[src/rtl/sort_pkg.sv]
// Shared types and helpers for the sort bank readout path.
package sort_pkg;

    localparam int unsigned DATAWIDTH_DEF = 32;

    typedef enum logic [1:0] {
        IDLE = 2'd0,
        SEND = 2'd1,
        DONE = 2'd2
    } state_t;

    // Index counter width; a single-element bank still needs one bit.
    function automatic int unsigned idx_width(input int unsigned n);
        return (n <= 1) ? 1 : $clog2(n);
    endfunction

endpackage

[src/rtl/sort_unload_if.sv]
// Valid/ready word stream carrying one bank element plus its index.
interface sort_unload_if #(
    parameter int unsigned DATAWIDTH = 32,
    parameter int unsigned IDXW      = 3
);
    logic [DATAWIDTH-1:0] out_data;
    logic                 out_valid;
    logic                 out_ready;
    logic [IDXW-1:0]      out_idx;
    logic                 out_last;

    modport master (
        output out_data,
        output out_valid,
        output out_idx,
        output out_last,
        input  out_ready
    );

    modport slave (
        input  out_data,
        input  out_valid,
        input  out_idx,
        input  out_last,
        output out_ready
    );
endinterface

[src/rtl/sort_elem_mux.sv]
// Combinational select of one element from a flattened register bank.
module sort_elem_mux #(
    parameter int unsigned DATAWIDTH = 32,
    parameter int unsigned NUM_ELEMS = 8,
    parameter int unsigned IDXW      = 3
) (
    input  logic [NUM_ELEMS*DATAWIDTH-1:0] i_vec,
    input  logic [IDXW-1:0]                i_idx,
    output logic [DATAWIDTH-1:0]           o_data_c
);

    always_comb begin
        o_data_c = '0;
        for (int i = 0; i < int'(NUM_ELEMS); i++) begin
            if (i_idx == IDXW'(i)) begin
                o_data_c = i_vec[i*DATAWIDTH +: DATAWIDTH];
            end
        end
    end

endmodule

[src/rtl/sort_unload.sv]
// Captures a sorted bank on ld and drains it word by word in index order.
// Optional monotonicity checker enabled by defining SORT_UNLOAD_CHECK_EN.
module sort_unload
    import sort_pkg::*;
#(
    parameter int unsigned DATAWIDTH = DATAWIDTH_DEF,
    parameter int unsigned NUM_ELEMS = 8,
    parameter int unsigned IDXW      = idx_width(NUM_ELEMS)
) (
    input  logic                           clk,
    input  logic                           clr_n,
    input  logic                           ld,
    input  logic [NUM_ELEMS*DATAWIDTH-1:0] in_vec,
`ifdef SORT_UNLOAD_CHECK_EN
    output logic                           err,
`endif
    sort_unload_if.master                  out_if,
    output logic                           busy,
    output logic                           done
);

    localparam int unsigned    BUFW     = NUM_ELEMS * DATAWIDTH;
    localparam logic [IDXW-1:0] LAST_IDX = IDXW'(NUM_ELEMS - 1);

    state_t                r_state;
    state_t                w_state_nxt;
    logic [BUFW-1:0]       r_buf;
    logic [BUFW-1:0]       w_buf_nxt;
    logic [IDXW-1:0]       r_idx;
    logic [IDXW-1:0]       w_idx_nxt;
    logic [DATAWIDTH-1:0]  r_data;
    logic [DATAWIDTH-1:0]  w_sel_data;
    logic                  r_valid;
    logic                  r_last;
    logic                  r_busy;
    logic                  r_done;
    logic                  w_load;
    logic                  w_xfer;

    assign w_xfer = r_valid && out_if.out_ready;

    always_ff @(posedge clk) begin
        if (!clr_n) begin
            r_state <= IDLE;
        end else begin
            r_state <= w_state_nxt;
        end
    end

    always_comb begin
        w_state_nxt = r_state;
        w_idx_nxt   = r_idx;
        w_load      = 1'b0;
        case (r_state)
            IDLE: begin
                if (ld) begin
                    w_load      = 1'b1;
                    w_idx_nxt   = '0;
                    w_state_nxt = SEND;
                end
            end
            SEND: begin
                if (w_xfer) begin
                    if (r_idx == LAST_IDX) begin
                        w_state_nxt = DONE;
                    end else begin
                        w_idx_nxt = r_idx + IDXW'(1);
                    end
                end
            end
            DONE: begin
                w_state_nxt = IDLE;
            end
            default: begin
                w_state_nxt = IDLE;
            end
        endcase
    end

    assign w_buf_nxt = w_load ? in_vec : r_buf;

    // Select from the next-cycle bank/index so out_data is registered with zero extra latency.
    sort_elem_mux #(
        .DATAWIDTH (DATAWIDTH),
        .NUM_ELEMS (NUM_ELEMS),
        .IDXW      (IDXW)
    ) u_elem_mux (
        .i_vec    (w_buf_nxt),
        .i_idx    (w_idx_nxt),
        .o_data_c (w_sel_data)
    );

    always_ff @(posedge clk) begin
        if (!clr_n) begin
            r_buf   <= '0;
            r_idx   <= '0;
            r_data  <= '0;
            r_valid <= 1'b0;
            r_last  <= 1'b0;
            r_busy  <= 1'b0;
            r_done  <= 1'b0;
        end else begin
            r_buf   <= w_buf_nxt;
            r_idx   <= w_idx_nxt;
            r_data  <= w_sel_data;
            r_valid <= (w_state_nxt == SEND);
            r_last  <= (w_state_nxt == SEND) && (w_idx_nxt == LAST_IDX);
            r_busy  <= (w_state_nxt != IDLE);
            r_done  <= (w_state_nxt == DONE);
        end
    end

    assign out_if.out_data  = r_data;
    assign out_if.out_valid = r_valid;
    assign out_if.out_idx   = r_idx;
    assign out_if.out_last  = r_last;
    assign busy             = r_busy;
    assign done             = r_done;

`ifdef SORT_UNLOAD_CHECK_EN
    logic [DATAWIDTH-1:0] r_prev;
    logic                 r_err;

    // Sticky flag for any descending step between consecutive transferred words.
    always_ff @(posedge clk) begin
        if (!clr_n) begin
            r_prev <= '0;
            r_err  <= 1'b0;
        end else if (w_load) begin
            r_err <= 1'b0;
        end else if (w_xfer) begin
            r_prev <= r_data;
            if ((r_idx != '0) && (r_data < r_prev)) begin
                r_err <= 1'b1;
            end
        end
    end

    assign err = r_err;
`endif

endmodule
[src/flat_wrapper.sv]
// flat-port wrapper written by rule: the top's interface ports become plain ports
module sort_unload_flat import sort_pkg::*;
#(
    parameter int unsigned DATAWIDTH = DATAWIDTH_DEF,
    parameter int unsigned NUM_ELEMS = 8,
    parameter int unsigned IDXW      = idx_width(NUM_ELEMS)
)
  (clk, clr_n, ld, in_vec, busy, done, out_if_out_data, out_if_out_valid, out_if_out_idx, out_if_out_last, out_if_out_ready);
  sort_unload_if #(.DATAWIDTH(DATAWIDTH), .IDXW(IDXW)) out_if_i ();
  input  logic clk;
  input  logic clr_n;
  input  logic ld;
  input  logic [NUM_ELEMS*DATAWIDTH-1:0] in_vec;
  output logic busy;
  output logic done;
  output wire logic [$bits(out_if_i.out_data)-1:0] out_if_out_data;
  output wire logic [$bits(out_if_i.out_valid)-1:0] out_if_out_valid;
  output wire logic [$bits(out_if_i.out_idx)-1:0] out_if_out_idx;
  output wire logic [$bits(out_if_i.out_last)-1:0] out_if_out_last;
  input wire logic [$bits(out_if_i.out_ready)-1:0] out_if_out_ready;
  assign out_if_out_data = out_if_i.out_data;
  assign out_if_out_valid = out_if_i.out_valid;
  assign out_if_out_idx = out_if_i.out_idx;
  assign out_if_out_last = out_if_i.out_last;
  assign out_if_i.out_ready = out_if_out_ready;
  sort_unload #(.DATAWIDTH(DATAWIDTH), .NUM_ELEMS(NUM_ELEMS), .IDXW(IDXW)) u_core (.clk(clk), .clr_n(clr_n), .ld(ld), .in_vec(in_vec), .out_if(out_if_i), .busy(busy), .done(done));
endmodule
[config.mk]
export PLATFORM = ihp-sg13g2
export DESIGN_NAME = sort_unload_flat
export DESIGN_NICKNAME = d
export VERILOG_FILES = /design/src/rtl/sort_pkg.sv /design/src/rtl/sort_unload_if.sv /design/src/rtl/sort_elem_mux.sv /design/src/rtl/sort_unload.sv /design/src/flat_wrapper.sv
export SDC_FILE = /design/constraint.sdc
export NUM_CORES = 1
export LEC_CHECK = 0
export BUFFER_PORTS_ARGS = -buffer_cell sg13g2_buf_2
export CORE_AREA = 24 24 270 273
export DETAILED_ROUTE_END_ITERATION = 10
export DIE_AREA = 0 0 294 297
export PLACE_DENSITY = 0.67
export SLEW_MARGIN = 15
export SYNTH_ARGS = -nofsm -noshare
export SYNTH_HDL_FRONTEND = slang
export SYNTH_SLANG_ARGS = --single-unit
[constraint.sdc]
create_clock -name clk -period 1.5 [get_ports clk]
set_input_delay 0.3 -clock clk [delete_from_list [all_inputs] [get_ports clk]]
set_output_delay 0.3 -clock clk [all_outputs]
set_load 0.005 [all_outputs]
[ihp-sg13g2_excerpts/config.mk]
# Excerpt of ihp-sg13g2/config.mk
# A value set with ?= is a default, which the design's own settings replace.
export DONT_USE_CELLS += \
sg13g2_lgcp_1 \
sg13g2_sighold \
sg13g2_slgcp_1 \
sg13g2_dfrbp_2
export IO_PLACER_V ?= Metal2
export IO_PLACER_H ?= Metal3
export CORE_MARGIN ?= 17.5
export PLACE_DENSITY ?= 0.65
export MIN_ROUTING_LAYER    ?= Metal2
export MAX_ROUTING_LAYER    ?= Metal5
[ihp-sg13g2_excerpts/tech.lef]
# Excerpt of ihp-sg13g2/lef/sg13g2_tech.lef
LAYER Metal1
  TYPE ROUTING ;
  DIRECTION HORIZONTAL ;
  PITCH 0.42 ;
  WIDTH 0.16 ;
END Metal1
LAYER Metal2
  TYPE ROUTING ;
  DIRECTION VERTICAL ;
  PITCH 0.48 ;
  WIDTH 0.20 ;
END Metal2
LAYER Metal3
  TYPE ROUTING ;
  DIRECTION HORIZONTAL ;
  PITCH 0.42 ;
  WIDTH 0.20 ;
END Metal3
LAYER Metal4
  TYPE ROUTING ;
  DIRECTION VERTICAL ;
  PITCH 0.48 ;
  WIDTH 0.20 ;
END Metal4
LAYER Metal5
  TYPE ROUTING ;
  DIRECTION HORIZONTAL ;
  PITCH 0.42 ;
  WIDTH 0.20 ;
END Metal5
# Excerpt of ihp-sg13g2/lef/sg13g2_stdcell.lef
SITE CoreSite
  CLASS CORE ;
  SIZE 0.48 BY 3.78 ;
END CoreSite
[ihp-sg13g2_excerpts/setRC.tcl]
# Excerpt of ihp-sg13g2/setRC.tcl
# Resistance in kohm and capacitance in pF, per um of wire. Final timing uses extracted values instead.
set_layer_rc -layer Metal2 -resistance 2.53519E-03 -capacitance 1.69121E-04
set_layer_rc -layer Metal3 -resistance 1.54329E-03 -capacitance 1.82832E-04
set_layer_rc -layer Metal4 -resistance 6.31424E-04 -capacitance 1.66454E-04
set_layer_rc -layer Metal5 -resistance 6.84051E-04 -capacitance 8.57431E-05
set_wire_rc -signal -resistance 2.07259E-03 -capacitance 1.73072E-04
set_wire_rc -clock -resistance 2.48603E-03 -capacitance 1.44812E-04
[ihp-sg13g2_excerpts/cells.lib]
/* Excerpt of the cell library that the flow read, with its values unchanged. It holds, for a
   selection of cell families, the type with the most instances after synthesis (run 1). Some cells
   of the worst setup path after layout (run 1) are included. Some of that path's arcs have their
   delay table, with only the index points near the path's slews and loads. Everything else is left
   out. */
/* ihp-sg13g2/lib/sg13g2_stdcell_typ_1p20V_25C.lib */
library (sg13g2_stdcell_typ_1p20V_25C) {
  delay_model : table_lookup;
  capacitive_load_unit (1,pf);
  leakage_power_unit : "1pW";
  time_unit : "1ns";
  voltage_unit : "1V";
  nom_temperature : 25;
  nom_voltage : 1.2;
  operating_conditions (sg13g2_stdcell_typ_1p20V_25C) {
    process : 1;
    temperature : 25;
    voltage : 1.2;
  }
  lu_table_template (TIMING_DELAY_7x7ds1) {
    variable_1 : input_net_transition;
    variable_2 : total_output_net_capacitance;
  }
  cell (sg13g2_a21oi_1) {
    area : 9.072;
    pin (Y) {
      direction : "output";
      function : "!((A1*A2)+B1)";
      max_capacitance : 0.3;
      timing () {
        related_pin : "A2";
        timing_sense : negative_unate;
        timing_type : combinational;
        cell_fall (TIMING_DELAY_7x7ds1) {
          index_1 ("0.0966, 0.174");
          index_2 ("0.001, 0.0234");
          values ( \
            "0.0725252, 0.175583", \
            "0.0914559, 0.207923" \
          );
        }
      }
    }
    pin (A1) {
      direction : "input";
      capacitance : 0.00301392;
      rise_capacitance : 0.00298592;
      fall_capacitance : 0.00304192;
    }
    pin (A2) {
      direction : "input";
      capacitance : 0.00304949;
      rise_capacitance : 0.00309582;
      fall_capacitance : 0.00300316;
    }
    pin (B1) {
      direction : "input";
      capacitance : 0.00287829;
      rise_capacitance : 0.0029488;
      fall_capacitance : 0.00280779;
    }
  }
  cell (sg13g2_and2_1) {
    area : 9.072;
    cell_leakage_power : 137.61;
    pin (X) {
      direction : "output";
      function : "(A*B)";
      max_capacitance : 0.3;
    }
    pin (A) {
      direction : "input";
      capacitance : 0.00254256;
      rise_capacitance : 0.00254437;
      fall_capacitance : 0.00254074;
    }
    pin (B) {
      direction : "input";
      capacitance : 0.00253612;
      rise_capacitance : 0.0025895;
      fall_capacitance : 0.00248274;
    }
  }
  cell (sg13g2_buf_16) {
    area : 45.36;
    pin (X) {
      direction : "output";
      function : "A";
      max_capacitance : 4.8;
      timing () {
        related_pin : "A";
        timing_sense : positive_unate;
        timing_type : combinational;
        cell_rise (TIMING_DELAY_7x7ds1) {
          index_1 ("0.0186, 0.0966, 0.174");
          index_2 ("0.001, 0.3744, 0.624");
          values ( \
            "0.0559696, 0.129942, 0.174003", \
            "0.09361, 0.168776, 0.212744", \
            "0.118026, 0.195208, 0.238981" \
          );
        }
      }
    }
    pin (A) {
      direction : "input";
      capacitance : 0.0170499;
      rise_capacitance : 0.0173358;
      fall_capacitance : 0.016764;
    }
  }
  cell (sg13g2_dfrbpq_1) {
    area : 48.9888;
    cell_leakage_power : 510.516;
    pin (Q) {
      direction : "output";
      function : "IQ";
      max_capacitance : 0.3;
    }
    pin (CLK) {
      direction : "input";
      capacitance : 0.00276968;
      rise_capacitance : 0.00296935;
      fall_capacitance : 0.00253673;
    }
    pin (D) {
      direction : "input";
      capacitance : 0.00141962;
      rise_capacitance : 0.00140953;
      fall_capacitance : 0.00142972;
    }
    pin (RESET_B) {
      direction : "input";
      capacitance : 0.00508666;
      rise_capacitance : 0.00509659;
      fall_capacitance : 0.00507838;
    }
    ff (IQ,IQN) {
      clear : "RESET_B'";
      clocked_on : "CLK";
      next_state : "D";
    }
  }
  cell (sg13g2_dfrbpq_2) {
    area : 50.8032;
    pin (Q) {
      direction : "output";
      function : "IQ";
      max_capacitance : 0.6;
      timing () {
        related_pin : "CLK";
        timing_sense : non_unate;
        timing_type : rising_edge;
        cell_fall (TIMING_DELAY_7x7ds1) {
          index_1 ("0.0186, 0.0966");
          index_2 ("0.001, 0.0468");
          values ( \
            "0.166796, 0.229169", \
            "0.204373, 0.266674" \
          );
        }
      }
    }
    pin (CLK) {
      direction : "input";
      capacitance : 0.00277906;
      rise_capacitance : 0.00297907;
      fall_capacitance : 0.00254571;
    }
    pin (D) {
      direction : "input";
      capacitance : 0.00142328;
      rise_capacitance : 0.00141333;
      fall_capacitance : 0.00143324;
    }
    pin (RESET_B) {
      direction : "input";
      capacitance : 0.00513072;
      rise_capacitance : 0.00514108;
      fall_capacitance : 0.00512209;
    }
    ff (IQ,IQN) {
      clear : "RESET_B'";
      clocked_on : "CLK";
      next_state : "D";
    }
  }
  cell (sg13g2_mux2_1) {
    area : 18.144;
    cell_leakage_power : 246.339;
    pin (X) {
      direction : "output";
      function : "(!S*A0)+(S*A1)";
      max_capacitance : 0.3;
    }
    pin (A0) {
      direction : "input";
      capacitance : 0.00278055;
      rise_capacitance : 0.00282301;
      fall_capacitance : 0.00273808;
    }
    pin (A1) {
      direction : "input";
      capacitance : 0.00288461;
      rise_capacitance : 0.0029269;
      fall_capacitance : 0.00284232;
    }
    pin (S) {
      direction : "input";
      capacitance : 0.00505031;
      rise_capacitance : 0.00509659;
      fall_capacitance : 0.00500403;
    }
  }
  cell (sg13g2_mux4_1) {
    area : 38.1024;
    pin (X) {
      direction : "output";
      function : "(A0*(!S0*!S1))+(A1*(S0*!S1))+(A2*(!S0*S1))+(A3*(S0*S1))";
      max_capacitance : 0.3;
      timing () {
        related_pin : "A3";
        timing_sense : positive_unate;
        timing_type : combinational;
        cell_fall (TIMING_DELAY_7x7ds1) {
          index_1 ("0.0186, 0.0966");
          index_2 ("0.001, 0.0234, 0.039");
          values ( \
            "0.171646, 0.252591, 0.292632", \
            "0.202228, 0.283032, 0.323331" \
          );
        }
      }
    }
    pin (A0) {
      direction : "input";
      capacitance : 0.0027824;
      rise_capacitance : 0.00282588;
      fall_capacitance : 0.00273892;
    }
    pin (A1) {
      direction : "input";
      capacitance : 0.00275974;
      rise_capacitance : 0.00280055;
      fall_capacitance : 0.00271894;
    }
    pin (A2) {
      direction : "input";
      capacitance : 0.00278105;
      rise_capacitance : 0.0028228;
      fall_capacitance : 0.0027393;
    }
    pin (A3) {
      direction : "input";
      capacitance : 0.00284281;
      rise_capacitance : 0.00288339;
      fall_capacitance : 0.00280222;
    }
    pin (S0) {
      direction : "input";
      capacitance : 0.00824878;
      rise_capacitance : 0.00983066;
      fall_capacitance : 0.0066669;
    }
    pin (S1) {
      direction : "input";
      capacitance : 0.00501805;
      rise_capacitance : 0.0050733;
      fall_capacitance : 0.0049628;
    }
  }
  cell (sg13g2_nand2_1) {
    area : 7.2576;
    cell_leakage_power : 81.2456;
    pin (Y) {
      direction : "output";
      function : "!(A*B)";
      max_capacitance : 0.3;
    }
    pin (A) {
      direction : "input";
      capacitance : 0.00288593;
      rise_capacitance : 0.00292764;
      fall_capacitance : 0.00284422;
    }
    pin (B) {
      direction : "input";
      capacitance : 0.00297812;
      rise_capacitance : 0.00309603;
      fall_capacitance : 0.0028602;
    }
  }
  cell (sg13g2_nand2b_1) {
    area : 9.072;
    pin (Y) {
      direction : "output";
      function : "!(!A_N*B)";
      max_capacitance : 0.3;
      timing () {
        related_pin : "A_N";
        timing_sense : positive_unate;
        timing_type : combinational;
        cell_fall (TIMING_DELAY_7x7ds1) {
          index_1 ("0.0186, 0.0966");
          index_2 ("0.001, 0.0234");
          values ( \
            "0.0626503, 0.158686", \
            "0.0948581, 0.191487" \
          );
        }
      }
    }
    pin (A_N) {
      direction : "input";
      capacitance : 0.00224218;
      rise_capacitance : 0.0022721;
      fall_capacitance : 0.00221226;
    }
    pin (B) {
      direction : "input";
      capacitance : 0.00302537;
      rise_capacitance : 0.00314371;
      fall_capacitance : 0.00290704;
    }
  }
  cell (sg13g2_nor2_2) {
    area : 10.8864;
    pin (Y) {
      direction : "output";
      function : "!(A+B)";
      max_capacitance : 0.3;
      timing () {
        related_pin : "B";
        timing_sense : negative_unate;
        timing_type : combinational;
        cell_rise (TIMING_DELAY_7x7ds1) {
          index_1 ("0.0186, 0.0966, 0.174");
          index_2 ("0.001, 0.0234, 0.039");
          values ( \
            "0.0310609, 0.0993172, 0.144975", \
            "0.0515849, 0.133242, 0.179925", \
            "0.062146, 0.161613, 0.212425" \
          );
        }
      }
    }
    pin (A) {
      direction : "input";
      capacitance : 0.00580332;
      rise_capacitance : 0.0057576;
      fall_capacitance : 0.00584904;
    }
    pin (B) {
      direction : "input";
      capacitance : 0.00560432;
      rise_capacitance : 0.00575112;
      fall_capacitance : 0.00545751;
    }
  }
}
# Cells and area after synthesis (run 1), for the excerpt's cell types
# lib_cell n area_um2
set synth_cells_by_type {}
lappend synth_cells_by_type {dfrbpq_1 295 14451.7}
lappend synth_cells_by_type {mux2_1 209 3792.1}
lappend synth_cells_by_type {nand2_1 191 1386.2}
lappend synth_cells_by_type {and2_1 188 1705.5}
lappend synth_cells_by_type {a21oi_1 130 1179.4}
lappend synth_cells_by_type {nand2b_1 6 54.4}
lappend synth_cells_by_type {buf_16 4 181.4}
lappend synth_cells_by_type {mux4_1 4 152.4}
lappend synth_cells_by_type {nor2_2 4 43.5}
lappend synth_cells_by_type {{types not in the excerpt (25)} 348 3943.8}
lappend synth_cells_by_type {{all cells} 1379 26890.5}

# Worst setup path after layout (run 1), arc by arc
# With extracted wires. A load is pins plus wire; the timer also models wire resistance, so a delay can differ from the table's value at that load.
dict set report layout_path_start {
  path_type {register -> register}
  launch_clock_arrival_ns 0.3096
}
# lib_cell pins edges input_wire_delay_ns input_transition_ns load_cap_pF cell_delay_ns
set layout_path_arcs {}
lappend layout_path_arcs {dfrbpq_2 {CLK to Q} {rise to fall} 0.0000 0.0265 0.0198 0.1962}
lappend layout_path_arcs {nand2b_1 {A_N to Y} {fall to fall} 0.0002 0.0430 0.0098 0.1106}
lappend layout_path_arcs {nor2_2 {B to Y} {fall to rise} 0.0001 0.0691 0.0173 0.1001}
lappend layout_path_arcs {buf_8 {A to X} {rise to rise} 0.0003 0.0924 0.0815 0.1213}
lappend layout_path_arcs {buf_16 {A to X} {rise to rise} 0.0046 0.0551 0.0847 0.0897}
lappend layout_path_arcs {buf_16 {A to X} {rise to rise} 0.0015 0.0351 0.0322 0.0701}
lappend layout_path_arcs {mux2_1 {S to X} {rise to fall} 0.0004 0.0225 0.0098 0.1661}
lappend layout_path_arcs {mux4_1 {A3 to X} {fall to fall} 0.0001 0.0529 0.0083 0.2113}
lappend layout_path_arcs {and2_1 {B to X} {fall to fall} 0.0001 0.0528 0.0101 0.1003}
lappend layout_path_arcs {a221oi_1 {C1 to Y} {fall to rise} 0.0002 0.0414 0.0086 0.1261}
lappend layout_path_arcs {a21oi_1 {A2 to Y} {rise to fall} 0.0001 0.1704 0.0033 0.1027}
dict set report layout_path_end {
  arrival_ns 1.7117
  required_time_ns 1.6832
  slack_ns -0.0285
}

==> results of run 1 <==
==> critical path, delay by kind of cell, from the launching register on <==
kind,cells,cell delay (ns)
flops,1,0.20
simple gates,3,0.31
buf+inv,3,0.28
mux,2,0.38
compound gates,2,0.23
==> worst max-delay path by stage <==
stage                     slack, ns                         end  depth (start not counted)
after global routing          -0.14  u_core.out_if.out_data[21]                         11
after global placement        -0.44   u_core.out_if.out_data[7]                         11
after detailed placement      -0.43  u_core.out_if.out_data[22]                         10
final                         -0.03   u_core.out_if.out_data[8]                         10
after CTS                     -0.03  u_core.out_if.out_data[28]                         12
after floorplan                0.12  u_core.out_if.out_data[18]                         10
==> through the flow <==
| step | setup WS [ns] | setup TNS (ns) |
|---|---|---|
| finish | -0.0285 | -0.121 |
| global route | -0.141 | -2.60 |
| CTS | -0.0264 | -0.0726 |
| detailed placement | -0.431 | -20.64 |
| global placement | -0.439 | -19.21 |
| floorplan | 0.119 | 0 |
==> synth_stat cells, drive strengths merged <==
library cell	number
a21oi	133
and2	188
mux4	4
o21ai	23
buf	120
nand2	192
inv	13
nor4	11
and4	4
nor2b	2
a221oi	40
and3	2
nand3	9
dfrbpq	295
nand2b	6
nand4	1
or2	2
a22oi	19
nor3	49
tiehi	1
mux2	209
a21o	15
nor2	41
==> registers in the layout (all words and copies together), names as in the netlist <==
| register | flops |
|---|---|
| u_core.r_buf | 256 |
| u_core.out_if.out_data | 32 |
| u_core.out_if.out_idx | 3 |
| u_core.r_state | 2 |
| u_core.busy | 1 |
| u_core.out_if.out_last | 1 |
==> power groups by stage <==
stage                     logic [mW]  clock network [mW]  registers (mW)
after global routing            2.37                7.02            11.4
after CTS                       2.06                6.71            11.3
after detailed placement        1.97                   0            11.4
after floorplan                 1.23                   0            11.4
after global placement          1.95                   0            11.4
final                           2.16                6.66            11.3
==> cells by family (layout without fill, tap and decap cells) <==
logic type             count (synthesis)  count (layout)  synth area share, %
DFF                                  295             295                 53.7
and+or+nand+nor                      507             507                 15.9
AOI/OAI and AO/OA                    230             230                 8.96
muxes                                213             213                 14.7
buffers and inverters                133             725                 6.70
other                                  1             295               0.0270
==> timing repair <==
| item | 4_1_cts | 5_1_grt |
|---|---|---|
| pin swaps | 28 | 56 |
| endpoints found under the setup margin | 60 | 53 |
| setup buffers | 17 | 26 |
| resized for setup | 69 | 77 |
==> metal layers <==
layer,up-vias,track usage [%],wire [µm]
Metal5,-,0,4
Metal1,6461,-,-
Metal3,191,16.2,30400
Metal4,2,0.262,1440
Metal2,5424,22.7,34600
==> final cells by class <==
class / count / area, µm² / area share [%]
clock buffers: 49 / 2030 / 5.56
clock inverters: 1 / 5.44 / 0.0149
inverters: 13 / 70.8 / 0.194
multi-input cells: 950 / 10900 / 29.8
flip-flops and latches: 295 / 14500 / 39.7
tie cells: 295 / 2140 / 5.88
repair buffers: 662 / 6840 / 18.8
==> impl_metrics.csv, run 1 <==
group,metric,value,unit
run_status,status,"finished, violations left",
run_status,violations,"negative setup slack",
finish,areaGrowthSynthToFinish,35.4,%
finish,final_cell_mix,"buf_2, tiehi, dfrbpq_1",
finish,layout_commonest_cell,"buf_2",
min_path,hold_end,"u_core.r_buf[246]",
timing,grt_setup_unrepaired,"yes",
synthesis,syn_avg_cell_area,19.5,µm²
power,power_frac_clock,33.1,%
setup_path,worst_setup_path_start_kind,"register",
power,total_power,20.1,mW
placed_design,dp_cells,2176,
global_route,overflow,0,
power,comb_power_share,10.7,%
die,rows,65,
clock_network,cts_max_level,3,
timing,setup_viol,9,
setup_path,cp_slowest_cell,"mux4_1",
setup_path,crit_type,"register to register",
route,drt-initial-drc-count,537,
placed_design,dp_hpwl,53600,µm
finish,final_core_util,60.3,%
timing,worstMarginPinSlew,0.253,ns
global_route,grt_max_degree,9,
power,powerDensity,553,mW/mm²
synthesis,ys_seq_area_share,53.7,%
placed_design,gp_congestion,0.539,
route,wirelength,66500,µm
timing,finalCritPeriodShare,102,%
route,firstDrtPassIters,5,
placed_design,dpl_cell_area,0.0331,mm²
finish,drive_gt1_share,24.0,%
min_path,min-delay-start,"in_vec[246]",
setup_path,crit_start,"u_core.r_state[1]",
setup_path,r2r-end,"u_core.out_if.out_data[8]",
finish,nets,2523,
timing,whs,0.160,ns
synthesis,synthesis.area,0.0269,mm²
setup_path,worstPathCellList,"nand2b_1, nor2_2, buf_8, buf_16, buf_16, mux2_1, mux4_1, and2_1, a221oi_1, a21oi_1",
global_route,grt_pass1_vias,13038,
min_path,worstHoldPathCells,3,
min_path,hp-class,"input port to register",
power,p_int,16.7,mW
placed_design,portBuffers,298,
synthesis,yosysUniqueCellTypes,34,
timing,final.setup_skew,0.0119,ns
clock_network,clock_path_buffers,3,
power,seqPwrFrac,56.2,%
timing,maxSlewViolCount,0,
clock_network,cts-root-buf,"buf_8",
setup_path,worstPathMaxFanout,8,
die,taps,0,
route,viasPerCell,5.33,
die,initial_core_util,44.5,%
route,wl_per_cell,29.3,µm
die,ios,299,
route,vias,12078,
setup_path,reg2reg_slack,-0.03,ns
power,p_sw_share,17.2,%
setup_path,cp.required,1.68,ns
timing,drv_fanout,0,
synthesis,synthTopCellsByArea,"dfrbpq_1, mux2_1, and2_1, nand2_1, a21oi_1",
timing,fin_ws,-0.0285,ns
setup_path,end_kind,"register",
synthesis,yosysTopAreaCellShare,53.7,%
clock_network,clock-sinks,295,
die,coreArea,0.0604,mm²
global_route,track_usage,9.65,%
timing,fin_crit,1.53,ns
synthesis,yosys_register_bits,295,
setup_path,critPathMaxStageDelay,0.21,ns
run,maxCapViolations,0,
finish,diodes,0,
clock_network,path_clk_slew,0.03,ns
global_route,antenna_found_initial,0,
synthesis,synth_top_cell_by_area,"dfrbpq_1",
global_route,grt_pass1_wl,96000,µm
route,drtAntennaViolNets,0,
clock_network,ctsHoldBuffers,0,
setup_path,cpMostUsedCell,"buf_16",
finish,stdcell_area,0.0364,mm²
finish,fillers,3134,
timing,slew_headroom,89.9,%
setup_path,r2r_start,"u_core.r_state[1]",
finish,layoutNonFillerInstCount,2265,
clock_network,clock_latency,0.31,ns
power,max-vdd-ir-drop,11600,µV
timing,finalHoldViolCount,0,
die,dieArea,0.0873,mm²
power,netSwitchingPower,3.47,mW
synthesis,synthCells,1379,
timing,max_freq,654,MHz
setup_path,reg2reg_depth,10,
setup_path,cp.arrival,1.71,ns
synthesis,yosys_warnings,1,
power,leakage,1750,nW
clock_network,cts_tree,"built",
die,die_y,297,µm
route,drc,0,
die,die_w,294,µm
clock_network,numCtsBuffers,46,
Power figures use the tool's default switching activity.
==> run 2, diff against run 1 <==
SKIP_LAST_GASP = 1   (was default)
==> run 2 against run 1 <==
  * The flow still finishes with violations (negative setup slack)
  * Wire length fell by 0.38%
  * Register-to-register slack about the same
  * First-iteration DRC count fell by 0.37%
  * Global-route usage about the same
  * Highest routed layer unchanged
  * Final cell count barely moved
  * Via count is 0.30% lower
  * Critical path type unchanged
  * Sequential power about the same
==> impl_metrics.csv, run 2 (synthesized netlist as in run 1, its figures left out) <==
group,metric,value,unit
run_status,status,"finished, violations left",
run_status,violations,"negative setup slack",
finish,largest_reg_flops,256,
power,powerDensity,555,mW/mm²
finish,diodes,0,
placed_design,dpl_cell_area,0.0331,mm²
finish,stdcell_area,0.0362,mm²
finish,layoutNonFillerInstCount,2264,
clock_network,clock-sinks,295,
route,vias,12042,
die,rows,65,
route,wl_per_cell,29.2,µm
global_route,grt_max_degree,9,
clock_network,clock_path_buffers,3,
route,drtAntennaViolNets,0,
run,maxCapViolations,0,
die,dieArea,0.0873,mm²
die,die_y,297,µm
setup_path,cpLargestDelayFamily,"simple AND/OR/NAND/NOR gates",
setup_path,crit_buf_inv,4,
die,coreArea,0.0604,mm²
setup_path,critPathMaxStageDelay,0.21,ns
power,leakage,1760,nW
setup_path,cp.required,1.69,ns
route,drc,0,
finish,layout_commonest_cell,"buf_2",
timing,final.setup_skew,0.0142,ns
finish,areaGrowthSynthToFinish,34.8,%
finish,top_register,"u_core.r_buf",
setup_path,cp_slowest_cell,"dfrbpq_2",
clock_network,cts_tree,"built",
global_route,track_usage,9.65,%
clock_network,path_clk_slew,0.03,ns
finish,final_cell_mix,"buf_2, tiehi, dfrbpq_1",
finish,drive_gt1_share,23.8,%
min_path,hp-class,"input port to register",
route,drt-initial-drc-count,535,
timing,maxSlewViolCount,0,
timing,drv_fanout,0,
placed_design,dp_cells,2176,
finish,nets,2522,
timing,grt_setup_unrepaired,"yes",
clock_network,clock_latency,0.31,ns
timing,slew_headroom,90.2,%
route,firstDrtPassIters,5,
die,ios,299,
route,viasPerCell,5.32,
die,initial_core_util,44.5,%
placed_design,portBuffers,298,
power,total_power,20.1,mW
clock_network,cts-root-buf,"buf_8",
setup_path,crit_type,"register to register",
clock_network,ctsHoldBuffers,0,
setup_path,end_kind,"register",
placed_design,dp_hpwl,53600,µm
timing,max_freq,649,MHz
global_route,grt_pass1_wl,96000,µm
placed_design,gp_congestion,0.539,
timing,finalHoldViolCount,0,
setup_path,worstPathMaxFanout,8,
timing,fin_crit,1.54,ns
setup_path,cp.arrival,1.73,ns
setup_path,worstPathCellList,"nor2b_2, buf_1, a21oi_2, a21o_2, buf_2, buf_8, buf_8, nor2_1, nor3_2, nor3_2, nor3_1",
timing,finalCritPeriodShare,103,%
die,die_w,294,µm
clock_network,numCtsBuffers,46,
global_route,antenna_found_initial,0,
timing,fin_ws,-0.0400,ns
global_route,overflow,0,
power,max-vdd-ir-drop,11800,µV
global_route,grt_pass1_vias,13034,
route,wirelength,66200,µm
setup_path,worst_setup_path_start_kind,"register",
timing,worstMarginPinSlew,0.247,ns
clock_network,cts_max_level,3,
die,taps,0,
timing,setup_viol,9,
[run 2: area by class of cell]
class | count | area, µm²
tie cells | 295 | 2140
clock buffers | 49 | 2030
multi-input cells | 950 | 10900
repair buffers | 661 | 6660
flip-flops and latches | 295 | 14500
clock inverters | 1 | 5.44
fillers | 3154 | 24100
inverters | 13 | 70.8
[run 2: worst paths after layout]
path | from | end | slack, ns | depth (start not counted)
hold reg to reg | u_core.r_buf[245] | u_core.r_buf[245] | 0.29 | 2
setup reg to reg | u_core.r_state[0] | u_core.out_if.out_data[22] | -0.04 | 11
hold / removal | in_vec[72] | u_core.r_buf[72] | 0.16 | 3
setup / recovery | u_core.r_state[0] | u_core.out_if.out_data[22] | -0.04 | 11
[run 2: layer usage]
layer   vias to the layer above  routed length, µm  track usage (%)
Metal1                     6463                  -                -
Metal2                     5373              34200             22.7
Metal3                      202              30300             16.2
Metal4                        4               1730            0.262
Metal5                        -                 22                0
[run 2: worst reg2reg max path, delay by kind of cell (launching register included)]
| kind | cells | stage delay, ns |
|---|---|---|
| DFF | 1 | 0.21 |
| and+or+nand+nor | 5 | 0.54 |
| buffers and inverters | 4 | 0.43 |
| AOI/OAI and AO/OA | 2 | 0.24 |
[run 2: per-stage QoR]
stage	hold WS [ns]	setup WS [ns]	utilization, %	TNS, ns
finish	0.162	-0.0400	60.0	-0.183
global route	0.107	-0.133	60.0	-2.72
CTS	0.125	-0.0264	59.0	-0.105
detailed placement	0.289	-0.431	54.8	-20.64
global placement	0.285	-0.439	54.8	-19.21
floorplan	0.277	0.119	-	0
[run 2: report_power, final]
group          total, mW  internal, mW  switching (mW)
combinational       2.13          1.13           0.999
clock               6.65          4.30            2.35
sequential          11.3          11.2           0.106
total               20.1          16.7            3.46
[run 2: what timing repair did]
| action | in CTS | in global routing |
|---|---|---|
| endpoints found under the setup margin | 60 | 53 |
| pin swaps | 28 | 49 |
| setup buffers | 17 | 25 |
| resized for setup | 65 | 65 |
==> run 3, diff against run 2 <==
CORE_AREA = 24 24 285 288   (was 24 24 270 273)
DIE_AREA = 0 0 309 312   (was 0 0 294 297)
PLACE_DENSITY = default   (was 0.67)
==> run 3 against run 2 <==
  * The run still ends with negative setup slack unresolved
  * Non-clock buffer count rose by 19
  * Sequential share of layout area fell by 0.34 points
  * Largest power group unchanged
  * First-iteration DRC count rose by 2.1%
  * Register-to-register slack improved by 0.03 ns
  * Global-route usage fell by 0.61 points
  * Wire length rose by 3.6%
  * Design area rose by 0.87%
  * Largest cell class unchanged
  * Setup slack improved by 0.029 ns
==> impl_metrics.csv, run 3 (synthesized netlist as in run 1, its figures left out) <==
group,metric,value,unit
clock_network,clock-sinks,295,
timing,fin_crit,1.51,ns
route,wl_per_cell,30.1,µm
timing,grt_setup_unrepaired,"yes",
clock_network,cts-root-buf,"buf_8",
power,max-vdd-ir-drop,11800,µV
power,powerDensity,552,mW/mm²
die,ios,299,
timing,slew_headroom,88.4,%
die,initial_core_util,39.6,%
route,viasPerCell,5.29,
finish,top_register,"u_core.r_buf",
finish,largest_reg_flops,256,
setup_path,worstPathMaxFanout,8,
die,coreArea,0.0680,mm²
route,drt-initial-drc-count,546,
die,dieArea,0.0964,mm²
timing,final.setup_skew,0.0155,ns
finish,nets,2541,
die,rows,69,
finish,layout_commonest_cell,"buf_2",
setup_path,end_kind,"register",
finish,diodes,0,
global_route,grt_pass1_wl,98600,µm
placed_design,dp_hpwl,56300,µm
route,drc,0,
run_status,status,"finished, violations left",
global_route,grt_max_degree,9,
clock_network,clock_path_buffers,3,
finish,fillers,3764,
global_route,track_usage,9.04,%
finish,drive_gt1_share,24.0,%
clock_network,cts_max_level,3,
route,drtAntennaViolNets,0,
clock_network,cts_tree,"built",
timing,finalHoldViolCount,0,
placed_design,gp_congestion,0.550,
clock_network,clock_latency,0.32,ns
setup_path,cp.arrival,1.69,ns
placed_design,dpl_cell_area,0.0335,mm²
clock_network,path_clk_slew,0.03,ns
timing,finalCritPeriodShare,101,%
timing,setup_viol,3,
timing,max_freq,662,MHz
die,die_w,309,µm
timing,fin_ws,-0.0109,ns
finish,stdcell_area,0.0366,mm²
finish,final_cell_mix,"buf_2, tiehi, dfrbpq_1",
global_route,antenna_found_initial,0,
route,firstDrtPassIters,5,
route,vias,12067,
global_route,grt_pass1_vias,12991,
min_path,hp-class,"input port to register",
die,die_y,312,µm
power,leakage,2220,nW
setup_path,cp.required,1.68,ns
setup_path,worst_setup_path_start_kind,"register",
run,maxCapViolations,0,
placed_design,portBuffers,298,
route,wirelength,68600,µm
die,taps,0,
timing,worstMarginPinSlew,0.290,ns
power,total_power,20.2,mW
timing,maxSlewViolCount,0,
run_status,violations,"negative setup slack",
clock_network,numCtsBuffers,46,
timing,drv_fanout,0,
setup_path,crit_type,"register to register",
finish,areaGrowthSynthToFinish,36.0,%
global_route,overflow,0,
[run 3: final cells by class]
class / instances / area (µm²) / share of cell area (%)
Timing Repair Buffer: 680 / 7030 / 19.2
Inverter: 13 / 70.8 / 0.194
Multi-Input combinational cell: 950 / 10800 / 29.6
Tie cell: 295 / 2140 / 5.86
Clock inverter: 1 / 5.44 / 0.0149
Clock buffer: 49 / 2030 / 5.54
Sequential cell: 295 / 14500 / 39.6
[run 3: power breakdown]
part           switching (mW)  internal [mW]
sequential              0.107           11.2
clock                    2.35           4.30
combinational            1.02           1.19
[run 3: path summary, 6_finish.rpt]
check                     from                         end  slack [ns]  depth (start not counted)
max reg2reg  u_core.r_state[1]  u_core.out_if.out_data[18]       -0.01                         12
min reg2reg    u_core.r_buf[1]             u_core.r_buf[1]        0.29                          2
max          u_core.r_state[1]  u_core.out_if.out_data[18]       -0.01                         12
min                in_vec[166]           u_core.r_buf[166]        0.15                          3
[run 3: worst max-delay path, cell delays in order, from the launching register on]
cell and delay (ns):
dfrbpq_2 0.19, buf_8 0.08, buf_1 0.08, nor3_2 0.14, a21o_1 0.19, buf_8 0.10
buf_8 0.08, nand2_2 0.06, buf_4 0.10, buf_1 0.08, a21oi_1 0.07, o21ai_1 0.12
a21oi_1 0.09
[run 3: timing repair]
item | CTS | global route
setup buffers | 10 | 27
cloned | 0 | 0
resized for setup | 42 | 74
endpoints found under the setup margin | 59 | 43
hold buffers | 0 | 0
pin swaps | 14 | 44
[run 3: metrics by stage]
stage	std cells	setup TNS [ns]	worst slack, ns	hold WS, ns	utilization (%)
global route	2283	-1.55	-0.114	0.100	53.8
detailed placement	2200	-13.12	-0.262	0.289	49.4
floorplan	1673	0	0.119	0.277	-
finish	2283	-0.0178	-0.0109	0.149	53.8
CTS	2257	-0.0330	-0.0189	0.111	52.7
global placement	2198	-8.80	-0.247	0.285	49.3
[run 3: routing by layer]
metal   routed length, µm  global-route usage (%)
Metal5                  0                       0
Metal4                973                  0.0263
Metal3              31900                    15.4
Metal2              35700                    21.3
